**src/rtl/mont_converter_pkg.sv**
```systemverilog
//------------------------------------------------------------------------------
// Module   : mont_converter_pkg
// Brief    : Shared widths, mode encodings and FSM state codes.
// Revision : 1.0
//------------------------------------------------------------------------------
`default_nettype none

package mont_converter_pkg;

    localparam int DATAWIDTH = 8;

    localparam logic MODE_ENC = 1'b0;
    localparam logic MODE_DEC = 1'b1;

    typedef logic [1:0] state_t;

    localparam state_t S_IDLE = 2'd0;
    localparam state_t S_RUN  = 2'd1;
    localparam state_t S_DONE = 2'd2;

endpackage

`default_nettype wire

```
**src/rtl/mont_converter_if.sv**
```systemverilog
//------------------------------------------------------------------------------
// Module   : mont_converter_if
// Brief    : Operand-in / result-out valid-ready bus of the converter.
// Revision : 1.0
//------------------------------------------------------------------------------
`default_nettype none

interface mont_converter_if #(
    parameter int DW = mont_converter_pkg::DATAWIDTH
);
    logic          in_valid;
    logic          in_ready;
    logic          in_mode;
    logic [DW-1:0] in_data;
    logic [DW-1:0] p;
    logic          out_valid;
    logic          out_ready;
    logic [DW-1:0] out_data;
    logic          busy;

    modport master (
        output in_valid, in_mode, in_data, p, out_ready,
        input  in_ready, out_valid, out_data, busy
    );

    modport slave (
        input  in_valid, in_mode, in_data, p, out_ready,
        output in_ready, out_valid, out_data, busy
    );
endinterface

`default_nettype wire

```
**src/rtl/mont_converter_step.sv**
```systemverilog
//------------------------------------------------------------------------------
// Module   : mont_shift_step
// Brief    : One modular doubling (encode) or halving (decode) step, x < p kept.
// Revision : 1.0
//------------------------------------------------------------------------------
`default_nettype none

module mont_shift_step
    import mont_converter_pkg::*;
#(
    parameter int DW = DATAWIDTH
) (
    input  logic [DW-1:0] x_i,
    input  logic [DW-1:0] p_i,
    input  logic          mode_i,
    output logic [DW-1:0] x_next_o
);
    logic [DW:0] w_p_ext;
    logic [DW:0] w_t_enc;
    logic [DW:0] w_t_dec;

    always_comb begin
        w_p_ext = {1'b0, p_i};
        w_t_enc = {x_i, 1'b0};
        // Odd p makes x + p even whenever x is odd, so the halving is exact.
        w_t_dec = {1'b0, x_i} + (x_i[0] ? w_p_ext : '0);
        if (mode_i == MODE_ENC) begin
            x_next_o = (w_t_enc >= w_p_ext) ? DW'(w_t_enc - w_p_ext) : DW'(w_t_enc);
        end else begin
            x_next_o = DW'(w_t_dec >> 1);
        end
    end

endmodule

`default_nettype wire

```
**src/rtl/mont_converter.sv**
```systemverilog
//------------------------------------------------------------------------------
// Module   : mont_converter
// Brief    : Bit-serial normal <-> Montgomery domain converter, R = 2^ITER.
// Revision : 1.0
//------------------------------------------------------------------------------
`default_nettype none

module mont_converter
    import mont_converter_pkg::*;
#(
    parameter int DW   = DATAWIDTH,
    parameter int ITER = DW,
    parameter int CW   = $clog2(ITER + 1)
) (
    input  logic             clk,
    input  logic             rst,
    mont_converter_if.slave  bus
);
    state_t        state_q, state_d;
    logic [CW-1:0] cnt_q, cnt_d;
    logic [DW-1:0] x_q, x_d;
    logic [DW-1:0] p_q, p_d;
    logic          mode_q, mode_d;
    logic [DW-1:0] out_data_q, out_data_d;

    logic [DW-1:0] w_x_next;
    logic [DW-1:0] w_in_red;

    mont_shift_step #(.DW(DW)) u_step (
        .x_i      (x_q),
        .p_i      (p_q),
        .mode_i   (mode_q),
        .x_next_o (w_x_next)
    );

    always_ff @(posedge clk or posedge rst) begin
        if (rst) begin
            state_q    <= S_IDLE;
            cnt_q      <= '0;
            x_q        <= '0;
            p_q        <= '0;
            mode_q     <= MODE_ENC;
            out_data_q <= '0;
        end else begin
            state_q    <= state_d;
            cnt_q      <= cnt_d;
            x_q        <= x_d;
            p_q        <= p_d;
            mode_q     <= mode_d;
            out_data_q <= out_data_d;
        end
    end

    always_comb begin
        state_d    = state_q;
        cnt_d      = cnt_q;
        x_d        = x_q;
        p_d        = p_q;
        mode_d     = mode_q;
        out_data_d = out_data_q;
        // Inputs up to 2p are folded into [0, p) with a single subtract.
        w_in_red   = (bus.in_data >= bus.p) ? (bus.in_data - bus.p) : bus.in_data;
        case (state_q)
            S_IDLE: begin
                if (bus.in_valid) begin
                    mode_d  = bus.in_mode;
                    p_d     = bus.p;
                    x_d     = w_in_red;
                    cnt_d   = '0;
                    state_d = S_RUN;
                end
            end
            S_RUN: begin
                x_d   = w_x_next;
                cnt_d = cnt_q + CW'(1);
                if (cnt_q == CW'(ITER - 1)) begin
                    out_data_d = w_x_next;
                    state_d    = S_DONE;
                end
            end
            S_DONE: begin
                if (bus.out_ready) begin
                    state_d = S_IDLE;
                end
            end
            default: state_d = S_IDLE;
        endcase
    end

    always_comb begin
        bus.in_ready  = (state_q == S_IDLE);
        bus.out_valid = (state_q == S_DONE);
        bus.busy      = (state_q == S_RUN) || (state_q == S_DONE);
        bus.out_data  = out_data_q;
    end

endmodule

`default_nettype wire

```
**src/flat_wrapper.sv**
```systemverilog
// flat-port wrapper written by rule: the top's interface ports become plain ports
module mont_converter_flat import mont_converter_pkg::*;
#(
    parameter int DW   = DATAWIDTH,
    parameter int ITER = DW,
    parameter int CW   = $clog2(ITER + 1)
)
  (clk, rst, bus_in_valid, bus_in_mode, bus_in_data, bus_p, bus_out_ready, bus_in_ready, bus_out_valid, bus_out_data, bus_busy);
  mont_converter_if #(.DW(DW)) bus_i ();
  input  logic clk;
  input  logic rst;
  input wire logic [$bits(bus_i.in_valid)-1:0] bus_in_valid;
  input wire logic [$bits(bus_i.in_mode)-1:0] bus_in_mode;
  input wire logic [$bits(bus_i.in_data)-1:0] bus_in_data;
  input wire logic [$bits(bus_i.p)-1:0] bus_p;
  input wire logic [$bits(bus_i.out_ready)-1:0] bus_out_ready;
  output wire logic [$bits(bus_i.in_ready)-1:0] bus_in_ready;
  output wire logic [$bits(bus_i.out_valid)-1:0] bus_out_valid;
  output wire logic [$bits(bus_i.out_data)-1:0] bus_out_data;
  output wire logic [$bits(bus_i.busy)-1:0] bus_busy;
  assign bus_i.in_valid = bus_in_valid;
  assign bus_i.in_mode = bus_in_mode;
  assign bus_i.in_data = bus_in_data;
  assign bus_i.p = bus_p;
  assign bus_i.out_ready = bus_out_ready;
  assign bus_in_ready = bus_i.in_ready;
  assign bus_out_valid = bus_i.out_valid;
  assign bus_out_data = bus_i.out_data;
  assign bus_busy = bus_i.busy;
  mont_converter #(.DW(DW), .ITER(ITER), .CW(CW)) u_core (.clk(clk), .rst(rst), .bus(bus_i));
endmodule
```
**config.mk**
```make
export PLATFORM = ihp-sg13g2
export DESIGN_NAME = mont_converter_flat
export DESIGN_NICKNAME = d
export VERILOG_FILES = /design/src/rtl/mont_converter_pkg.sv /design/src/rtl/mont_converter_if.sv /design/src/rtl/mont_converter_step.sv /design/src/rtl/mont_converter.sv /design/src/flat_wrapper.sv
export SDC_FILE = /design/constraint.sdc
export NUM_CORES = 1
export LEC_CHECK = 0
export ABC_AREA = 1
export BUFFER_PORTS_ARGS = -buffer_cell sg13g2_buf_2
export CAP_MARGIN = 15
export CORE_MARGIN = 18
export CORE_UTILIZATION = 55
export DETAILED_ROUTE_END_ITERATION = 8
export PLACE_DENSITY_LB_ADDON = 0.1
export SLEW_MARGIN = 0
export SYNTH_ARGS = -nofsm -noshare
export SYNTH_HDL_FRONTEND = slang
export SYNTH_SLANG_ARGS = --single-unit
```
**constraint.sdc**
```tcl
create_clock -name clk -period 2.6 [get_ports clk]
set_clock_uncertainty 0.2 [all_clocks]
set_input_delay 0.52 -clock clk [delete_from_list [all_inputs] [get_ports clk]]
set_output_delay 0.52 -clock clk [all_outputs]
set_load 0.02 [all_outputs]
```
==> results by group, run 1 <==
Critical path
  • Worst Path Required: 2.50 ns
  • Startpoint Class: flip-flop
  • Critical path endpoint category: flip-flop
  • CP max FO: 8
  • Crit path DAT: 2.02 ns
  • Critical path start-end classification: reg2reg

Clock tree
  • PostCTS Resize Cnt: 0
  • Clk slew on worst S/H paths: 0.04 ns
  • Clk sink count: 31
  • TritonCTS clock tree: built
  • CTS root buf: buf_4
  • Post-CTS Repair Setup Buffers: 0
  • Clock latency on the worst-skew pair: 0.22 ns
  • Hold-fix buffers, CTS: 0
  • CTS Buf Count: 9
  • Clock Path Buffers: 2
  • H-tree depth: 3

Floorplan
  • Die H: 124 um
  • Well Taps: 0
  • Die Area: 15400 um^2
  • Initial core utilization: 56.1%
  • Chip width: 124 um
  • FP Rows: 23
  • Io pins: 32
  • Core region area: 7600 um^2

Timing
  • Worst slew pin tran: 0.257 ns
  • FMAX: 473 MHz
  • Period Utilization, post-route: 81.4%
  • Relative slew slack: 89.8%
  • Setup TNS: 0 ns
  • Final setup vio count: 0
  • Pins over their fanout limit: 0
  • RSZ-0062 raised after global routing: no
  • Tmin final: 2.12 ns
  • Final hold violations: 0
  • Max Slew Vio Count: 0

Route
  • Via Count: 2127
  • Initial drt markers: 71
  • WL final: 7700 um
  • Metal2 WL: 4160 um
  • Metal4 WL post-DR: 52 um
  • Detailed-route wire length per cell: 20.1 um
  • Post-DRT Antenna Nets: 0
  • DR pass1 iterations: 5
  • Vias per inst: 5.55
  • Drc violations: 0
  • Metal3 Wirelength: 3470 um

Synth
  • Count leader, synth: nand2_1
  • XOR/XNOR share of the synthesized area: 9.54%
  • Largest family of logic cells by synthesized area: simple AND/OR/NAND/NOR gates
  • Largest area contributor in the netlist: dfrbpq_1
  • Distinct cell type count after synthesis: 22
  • #FFs+latches synth: 31
  • Area contributors post-synth: dfrbpq_1, nand2_1, a21oi_1, nand3_1, nand2_2
  • Synth Flop Type: dfrbpq_1
  • Register area share after synthesis: 35.7%
  • Mux contribution to synthesized area: 0%
  • Post-synthesis cell count: 337
  • Simple-Gate Fraction of Synth Area: 32.9%
  • Syn Area/Cell: 12.6 um^2
  • Synth Cell Area: 4260 um^2
  • Complex-gate fraction of the synthesized area: 14.2%
  • Commonest cells in the netlist: nand2_1, inv_1, a21oi_1
  • Warnings from Yosys: 1
  • Synthesized Nets: 358
  • Synth top area share: 35.7%

Status
  • Status: finished, final reports clean

Cells and area
  • Share of cells above drive strength 1: 18.8%
  • Syn-to-layout area delta: 9.59%
  • N_diodes: 0
  • Final net count: 405
  • Filler instances: 433
  • Final Cell Area: 4670 um^2

Flow run
  • Max-cap violation count: 0

Power and ir drop
  • Clock share of power: 8.7%
  • Switching portion of total power: 40.0%
  • Max IR drop VDD: 3.93 mV
  • Power per cell area: 599 nW/um^2
  • Reg power frac: 40.0%
  • Pleak: 203 nW
  • Switching power: 0.00112 W
  • Internal power: 0.00168 W
  • Gate power share: 51.3%

Placed design
  • Detail Placement HPWL: 6300 um
  • I/O Buffers: 31
  • GP Congestion: 0.523
  • Placed instance area: 4530 um^2

Global route
  • Global-route wire length before repair: 12900 um
  • Gr ovfl total: 0
  • Initial antenna violation count: 0
  • Vias in the first global route: 2204
  • Largest net degree at the start of global routing: 9
  • Total Routing Usage GR: 7.28%

Worst hold path
  • Hold crit path type: reg2reg
## critical path: stages, from the launching register on
cell      delay [ns]
dfrbpq_1        0.21
buf_1           0.18
xnor2_1         0.17
a21oi_2         0.11
nand2_1         0.05
nand3_1         0.08
nand2_1         0.06
nand3_1         0.08
nand2_1         0.06
nand3_1         0.11
nand2_2         0.10
buf_1           0.18
a21oi_1         0.11
o21ai_1         0.06
nand2_1         0.14
nand3_1         0.07
nand2_1         0.05
## kinds of logic (layout without fill, tap and decap cells)
family	Yosys count	after routing
flops	31	31
simple gates	167	167
compound gates	63	63
buf+inv	48	94
xor+xnor	28	28
## final timing paths
check                                                    from                                 end  slack, ns  depth (start not counted)
setup / recovery                    u_core.x_q[0]$_DFFE_PP0P_           u_core.x_q[2]$_DFFE_PP0P_       0.48                         16
hold / removal             u_core.bus.out_data[1]$_DFFE_PP0P_  u_core.bus.out_data[1]$_DFFE_PP0P_       0.09                          2
setup reg to reg                    u_core.x_q[0]$_DFFE_PP0P_           u_core.x_q[2]$_DFFE_PP0P_       0.48                         16
hold reg to reg            u_core.bus.out_data[1]$_DFFE_PP0P_  u_core.bus.out_data[1]$_DFFE_PP0P_       0.09                          2
max in group asynchronous                                 rst           u_core.p_q[3]$_DFFE_PP0P_       1.21                          4
min in group asynchronous                                 rst         u_core.cnt_q[2]$_DFFE_PP0P_       0.42                          2
## power groups by stage
| stage | registers (W) | clock network [W] | logic [W] |
|---|---|---|---|
| floorplan | 0.00112 | 0 | 0.00114 |
| global placement | 0.00112 | 0 | 0.00141 |
| detailed placement | 0.00113 | 0 | 0.00143 |
| CTS | 0.00112 | 0.000246 | 0.00144 |
| global route | 0.00115 | 0.000265 | 0.00163 |
| finish | 0.00112 | 0.000242 | 0.00144 |
## final cells by class
class	instances	area (um^2)	area share, %
clock buffers	9	131	2.80
clock inverters	1	5.44	0.117
inverters	39	216	4.63
multi-input cells	258	2410	51.7
flip-flops and latches	31	1520	32.5
repair buffers	45	383	8.20
## cell usage in the layout (no fill, tap or decap), types with 12 or more instances in the layout
cell / Yosys / final
a21oi_1: 35 / 35
buf_1: 3 / 14
buf_2: 3 / 31
dfrbpq_1: 31 / 31
inv_1: 37 / 38
nand2_1: 63 / 63
nand2_2: 23 / 23
nand2b_1: 12 / 12
nand3_1: 31 / 31
nor2_1: 24 / 24
o21ai_1: 21 / 21
xnor2_1: 17 / 17
## layer usage
metal	GRT usage, %	share of wire (%)	up-vias
Metal3	11.8	45	16
Metal2	18.0	54	920
Metal1	-	-	1189
Metal4	0	0.68	2
Metal5	0	0.12	-
## through the flow
step	std cells	setup WS, ns	utilization [%]	power (W)	hold slack [ns]
finish	383	0.484	61.4	0.00280	0.0888
global route	383	0.181	61.4	0.00304	0.107
CTS	383	0.479	61.4	0.00281	0.0925
detailed placement	373	0.444	59.7	0.00255	0.0802
global placement	373	0.487	59.7	0.00253	0.0796
floorplan	337	0.719	-	0.00225	0.0698
## registers in the layout (all words and copies together), names as in the netlist
| name | cells |
|---|---|
| u_core.x_q | 8 |
| u_core.state_q | 2 |
| u_core.cnt_q | 4 |
| u_core.p_q | 8 |
| u_core.bus.out_data | 8 |
| u_core.mode_q | 1 |
No activity file was read; power rests on OpenSTA's default activity.
==> run 2: changes to the inputs <==
clock period = 2.1 ns   (was 2.6 ns; I/O delays follow)
==> run 2 against run 1 <==
Against the previous run: cell count increased by 1.3%; first-iteration DRC count increased by 63%; sequential share of layout area decreased by 0.28 points; hold slack about the same; worst setup slack got worse by 0.25 ns; die area unchanged; count of clock-buffer cells in the layout unchanged; clock power increased by 21%; via count increased by 1.6%.
==> results by group, run 2 (synthesized netlist as in run 1, its figures left out) <==
Global route
  • Initial antenna violation count: 0 (unchanged)
  • Global-route wire length before repair: 12700 um (-1.4%)
  • Largest net degree at the start of global routing: 9 (unchanged)
  • Total Routing Usage GR: 7.31% (+0.033 points)
  • Gr ovfl total: 0 (unchanged)
  • Vias in the first global route: 2203 (-0.045%)

Floorplan
  • FP Rows: 23 (unchanged)
  • Initial core utilization: 56.1% (unchanged)
  • Well Taps: 0 (unchanged)
  • Core region area: 7600 um^2 (unchanged)
  • Chip width: 124 um (unchanged)
  • Io pins: 32 (unchanged)
  • Die H: 124 um (unchanged)
  • Die Area: 15400 um^2 (unchanged)

Clock tree
  • CTS root buf: buf_4
  • Post-CTS Repair Setup Buffers: 0 (unchanged)
  • H-tree depth: 3 (unchanged)
  • Clk slew on worst S/H paths: 0.04 ns (about the same)
  • TritonCTS clock tree: built
  • CTS Buf Count: 9 (unchanged)
  • Clk sink count: 31 (unchanged)
  • Clock Path Buffers: 2 (unchanged)
  • Clock latency on the worst-skew pair: 0.22 ns (about the same)
  • Hold-fix buffers, CTS: 0 (unchanged)
  • PostCTS Resize Cnt: 0 (unchanged)

Timing
  • FMAX: 537 MHz (+14%)
  • Pins over their fanout limit: 0 (unchanged)
  • Max Slew Vio Count: 0 (unchanged)
  • Setup TNS: 0 ns (unchanged)
  • Period Utilization, post-route: 88.6% (+7.3 points)
  • RSZ-0062 raised after global routing: no
  • Worst slew pin tran: 0.315 ns (+0.0581 ns)
  • Final hold violations: 0 (unchanged)
  • Tmin final: 1.86 ns (-0.254 ns)
  • Final setup vio count: 0 (unchanged)
  • Relative slew slack: 87.4% (-2.3 points)

Critical path
  • Crit path DAT: 1.76 ns (-0.26 ns)
  • Crit-path slowest cell: dfrbpq_1
  • Worst path max stage delay: 0.24 ns (+0.03 ns)
  • Crit Reg-Reg Startpoint: u_core.x_q[0]$_DFFE_PP0P_
  • Worst R2R Setup Slack: 0.24 ns (-0.25 ns)
  • Critical path endpoint category: flip-flop
  • Critical Path, Cell by Cell: xnor2_1 -> a21oi_2 -> nand2_1 -> nand3_1 -> nand2_1 -> nand3_1 -> nand2_1 -> nand3_1 -> nand2_2 -> buf_1 -> a22oi_1 -> a21oi_1 -> nand2_1 -> nand2_1
  • CP max FO: 8 (unchanged)
  • Critical path start-end classification: reg2reg
  • RR Endpoint: u_core.x_q[0]$_DFFE_PP0P_
  • FF-to-FF path depth: 14 (-2)
  • WP buf/inv: 1 (-1)
  • Startpoint Class: flip-flop
  • Worst Path Required: 2.00 ns (-0.50 ns)
  • CP top delay family: simple AND/OR/NAND/NOR gates
  • Crit-path most repeated cell: nand2_1

Route
  • Metal4 WL post-DR: 151 um (+190%)
  • Vias per inst: 5.57 (+0.34%)
  • WL final: 7640 um (-0.66%)
  • Via Count: 2162 (+1.6%)
  • Metal2 WL: 4060 um (-2.5%)
  • Metal3 Wirelength: 3430 um (-1.1%)
  • Top Metal Used: Metal4
  • Post-DRT Antenna Nets: 0 (unchanged)
  • Drc violations: 0 (unchanged)
  • DR pass1 iterations: 4 (-1)
  • Initial drt markers: 116 (+63%)
  • Detailed-route wire length per cell: 19.7 um (-1.9%)

Cells and area
  • Final net count: 410 (+1.2%)
  • Commonest cells after routing, fill and taps aside: nand2_1, inv_1, a21oi_1
  • Final core area utilization: 62.0% (+0.53 points)
  • N_diodes: 0 (unchanged)
  • Commonest non-fill, non-tap cell in the layout: nand2_1
  • Syn-to-layout area delta: 10.5%
  • Share of cells above drive strength 1: 19.1% (+0.27 points)

Power and ir drop
  • Pleak: 199 nW (-2.0%)
  • Power per cell area: 737 nW/um^2 (+23%)
  • Max IR drop VDD: 7.15 mV (+82%)
  • Final total power: 0.00347 W (+24%)

Status
  • Status: finished, final reports clean

Worst hold path
  • Min-Delay Endpoint: u_core.bus.out_data[2]$_DFFE_PP0P_
  • Hold path start: u_core.bus.out_data[2]$_DFFE_PP0P_
  • Hold depth: 2 (unchanged)
  • Hold crit path type: reg2reg

Placed design
  • I/O Buffers: 31 (unchanged)
  • Detail Placement HPWL: 6340 um (+0.74%)
  • GP Congestion: 0.531 (+1.5%)

Flow run
  • Max-cap violation count: 0 (unchanged)
## run 2: cell types whose count changed in the layout (fill, tap and decap cells not counted)
cell,delta
buf_2,+2
buf_1,+3
## run 2: metal layers
| metal | vias to the layer above | track usage (%) |
|---|---|---|
| Metal1 | 1206 | - |
| Metal2 | 922 | 18.3 |
| Metal3 | 34 | 11.7 |
| Metal4 | 0 | 0 |
| Metal5 | - | 0 |
## run 2: worst min-delay path, delay by kind of cell (launching register included)
kind | cells | cell delay (ns)
AO/OA/AOI/OAI | 1 | 0.05
buffers and inverters | 1 | 0.03
flip-flops | 1 | 0.18
## run 2: cell type report
cell class,instances,area (um^2)
multi-input cells,258,2410
repair buffers,50,423
clock inverters,1,5.44
inverters,39,216
flip-flops and latches,31,1520
clock buffers,9,131
fillers,444,2890
## run 2: metrics by stage
step	area [um^2]	worst slack, ns	instances	hold slack [ns]
floorplan	4260	0.319	337	0.0698
global route	4710	0.0416	388	0.111
global placement	4570	0.136	378	0.0777
detailed placement	4570	0.0755	378	0.0797
finish	4710	0.239	388	0.0889
CTS	4710	0.225	388	0.0900
## run 2: worst max-delay path by stage
stage | start | endpoint | cells past startpoint
3_3_place_gp | bus_p[0] | u_core.x_q[6]$_DFFE_PP0P_ | 21
5_1_grt | u_core.x_q[0]$_DFFE_PP0P_ | u_core.bus.out_data[6]$_DFFE_PP0P_ | 17
3_5_place_dp | bus_p[0] | u_core.x_q[6]$_DFFE_PP0P_ | 21
6_report | u_core.x_q[0]$_DFFE_PP0P_ | u_core.x_q[0]$_DFFE_PP0P_ | 14
2_1_floorplan | bus_p[1] | u_core.x_q[6]$_DFFE_PP0P_ | 20
4_1_cts | u_core.x_q[0]$_DFFE_PP0P_ | u_core.x_q[6]$_DFFE_PP0P_ | 18
## run 2: where the power goes
group | internal, W | switching (W) | total, W
Clock | 0.000158 | 0.000134 | 0.000292
Sequential | 0.00122 | 0.000172 | 0.00139
Combinational | 0.000709 | 0.00108 | 0.00179
==> run 3: changes to the inputs <==
SYNTH_HIERARCHICAL = 1   (was not set)
==> run 3 against run 2 <==
Against the previous run: flip-flop and latch count unchanged; highest routed layer unchanged; clock power rose by 1%; largest cell class unchanged; sequential power barely moved; critical path depth rose by 4; largest power group unchanged; non-clock buffer count unchanged; critical path type unchanged.
==> results by group, run 3 <==
Cells and area
  • Share of cells above drive strength 1: 22.6% (+3.5 points)
  • Commonest non-fill, non-tap cell in the layout: nand2_1
  • Final net count: 412 (+0.49%)
  • Commonest cells after routing, fill and taps aside: nand2_1, inv_1, buf_2
  • Filler instances: 466 (+5.0%)
  • Syn-to-layout area delta: 11.2%
  • N_diodes: 0 (unchanged)

Timing
  • Final setup vio count: 0 (unchanged)
  • Final hold violations: 0 (unchanged)
  • Tmin final: 1.88 ns (+0.0142 ns)
  • FMAX: 533 MHz (-0.76%)
  • Setup TNS: 0 ns (unchanged)
  • Relative slew slack: 86.2% (-1.2 points)
  • Worst slew pin tran: 0.345 ns (+0.0297 ns)
  • Pins over their fanout limit: 0 (unchanged)
  • Period Utilization, post-route: 89.3% (+0.68 points)
  • RSZ-0062 raised after global routing: no
  • Max Slew Vio Count: 0 (unchanged)
  • Hold Slack: 0.0904 ns (+0.00149 ns)

Clock tree
  • H-tree depth: 3 (unchanged)
  • Hold-fix buffers, CTS: 0 (unchanged)
  • Clock Path Buffers: 2 (unchanged)
  • Clk sink count: 31 (unchanged)
  • Clock latency on the worst-skew pair: 0.22 ns (about the same)
  • CTS Buf Count: 9 (unchanged)
  • PostCTS Resize Cnt: 0 (unchanged)
  • CTS root buf: buf_4
  • TritonCTS clock tree: built
  • Post-CTS Repair Setup Buffers: 0 (unchanged)
  • Clk slew on worst S/H paths: 0.04 ns (about the same)

Critical path
  • WP buf/inv: 3 (+2)
  • Critical path start-end classification: reg2reg
  • Worst R2R Setup Slack: 0.22 ns (about the same)
  • Crit-path most repeated cell: nand2_2
  • Critical Path, Cell by Cell: buf_1 -> buf_1 -> nand3_1 -> nor2b_1 -> nand2_2 -> nand2_2 -> nand2_2 -> nand2_2 -> nand2_2 -> nand2_2 -> nand2_2 -> nand2_1 -> nor2b_1 -> nor2b_1 -> inv_1 -> a21oi_1 -> o21ai_1 -> o21ai_1
  • Critical path endpoint category: flip-flop
  • Worst path max stage delay: 0.28 ns (+0.04 ns)
  • CP max FO: 8 (unchanged)
  • Crit-path slowest cell: dfrbpq_1
  • CP top delay family: simple AND/OR/NAND/NOR gates
  • Worst Path Required: 2.00 ns (about the same)
  • Startpoint Class: flip-flop
  • Crit path DAT: 1.78 ns (+0.02 ns)

Synth
  • Commonest cells in the netlist: nand2_1, inv_1, a21oi_1
  • Distinct cell type count after synthesis: 25 (+14%)
  • Area contributors post-synth: dfrbpq_1, nand2_1, a21oi_1, nand2_2, o21ai_1
  • #FFs+latches synth: 31 (unchanged)
  • Largest area contributor in the netlist: dfrbpq_1
  • Synth Cell Area: 4290 um^2 (+0.72%)
  • Synthesized Nets: 360 (+0.56%)
  • Warnings from Yosys: 5 (+4)
  • Synth Flop Type: dfrbpq_1
  • Post-synthesis cell count: 339 (+0.59%)
  • Synth top area share: 35.4% (-0.26 points)
  • Count leader, synth: nand2_1
  • Syn Area/Cell: 12.7 um^2 (+0.13%)
  • Register area share after synthesis: 35.4% (-0.26 points)

Route
  • Initial drt markers: 67 (-42%)
  • Detailed-route wire length per cell: 18.6 um (-5.5%)
  • Post-DRT Antenna Nets: 0 (unchanged)
  • Via Count: 2194 (+1.5%)
  • Drc violations: 0 (unchanged)
  • Vias per inst: 5.63 (+0.96%)
  • DR pass1 iterations: 4 (unchanged)
  • WL final: 7260 um (-5.0%)

Floorplan
  • Core region area: 7640 um^2 (+0.55%)
  • Io pins: 32 (unchanged)
  • Die H: 124 um (+0.26%)
  • FP Rows: 23 (unchanged)
  • Die Area: 15500 um^2 (+0.52%)
  • Chip width: 124 um (+0.26%)
  • Well Taps: 0 (unchanged)
  • Initial core utilization: 56.2% (+0.098 points)

Global route
  • Total Routing Usage GR: 6.97% (-0.34 points)
  • Gr ovfl total: 0 (unchanged)
  • Largest net degree at the start of global routing: 9 (unchanged)
  • Initial antenna violation count: 0 (unchanged)
  • Vias in the first global route: 2252 (+2.2%)
  • Global-route wire length before repair: 12300 um (-3.2%)

Power and ir drop
  • Internal power: 0.00211 W (+0.98%)
  • Switching portion of total power: 40.1% (+0.16 points)
  • Gate power share: 52.0% (+0.5 points)
  • Reg power frac: 39.5% (-0.6 points)
  • Pleak: 194 nW (-2.7%)
  • Max IR drop VDD: 7.67 mV (+7.3%)
  • Power per cell area: 737 nW/um^2 (about the same)
  • Clock share of power: 8.4% (about the same)
  • Switching power: 0.00141 W (+1.6%)

Placed design
  • I/O Buffers: 31 (unchanged)
  • GP Congestion: 0.476 (-10%)
  • Detail Placement HPWL: 5970 um (-5.9%)

Flow run
  • Max-cap violation count: 0 (unchanged)

Worst hold path
  • Hold crit path type: reg2reg

Status
  • Status: finished, final reports clean
[run 3: power by group through the flow]
stage | sequential, W | clock [W] | combinational [W]
after CTS | 0.00139 | 0.000301 | 0.00184
after global routing | 0.00142 | 0.000329 | 0.00209
after detailed placement | 0.00140 | 0 | 0.00183
after global placement | 0.00140 | 0 | 0.00180
final | 0.00139 | 0.000296 | 0.00183
after floorplan | 0.00137 | 0 | 0.00144
[run 3: routing by layer]
metal,up-vias,GRT usage (%),routed length [um]
Metal1,1211,-,-
Metal2,958,17.3,3750
Metal3,25,11.3,3350
Metal4,0,0,162
Metal5,-,0,0
[run 3: cell families (layout without fill, tap and decap cells)]
kind of cell	Yosys count	in the layout	share of synthesized area (%)
muxes	1	1	0.423
AOI/OAI and AO/OA	66	66	14.7
xor gates and xnor gates	24	24	8.12
and+or+nand+nor	168	168	33.1
buffers and inverters	49	100	8.25
DFF	31	31	35.4
[run 3: path summary, 6_finish.rpt]
kind,from,endpoint,depth (start not counted)
max reg2reg,u_core/x_q[0]$_DFFE_PP0P_,u_core/x_q[7]$_DFFE_PP0P_,18
min in group asynchronous,rst,u_core/cnt_q[0]$_DFFE_PP0P_,2
max in group asynchronous,rst,u_core/mode_q$_DFFE_PP0P_,4
min reg2reg,u_core/bus.out_data[5]$_DFFE_PP0P_,u_core/bus.out_data[5]$_DFFE_PP0P_,2
max,u_core/x_q[0]$_DFFE_PP0P_,u_core/x_q[7]$_DFFE_PP0P_,18
min,u_core/bus.out_data[5]$_DFFE_PP0P_,u_core/bus.out_data[5]$_DFFE_PP0P_,2
[run 3: worst register-to-register path, delay by kind of cell, from the launching register on]
family,cells,stage delay [ns]
compound gates,3,0.18
buf+inv,3,0.35
flops,1,0.28
simple gates,12,0.76
[run 3: layout make-up]
cell class / instances / area, um^2 / area share, %
Sequential cell: 31 / 1520 / 31.8
Clock inverter: 1 / 5.44 / 0.114
Multi-Input combinational cell: 259 / 2420 / 50.7
Inverter: 40 / 240 / 5.02
Timing Repair Buffer: 50 / 457 / 9.59
Clock buffer: 9 / 131 / 2.74
[run 3: stage by stage]
step	power [W]	utilization, %	area [um^2]	std cells	setup WS [ns]
final	0.00351	62.4	4770	390	0.224
after global routing	0.00384	62.4	4770	390	0.0212
after CTS	0.00353	62.4	4770	390	0.213
after detailed placement	0.00323	60.7	4630	380	0.0548
after global placement	0.00320	60.7	4630	380	0.125
after floorplan	0.00281	-	4290	339	0.342
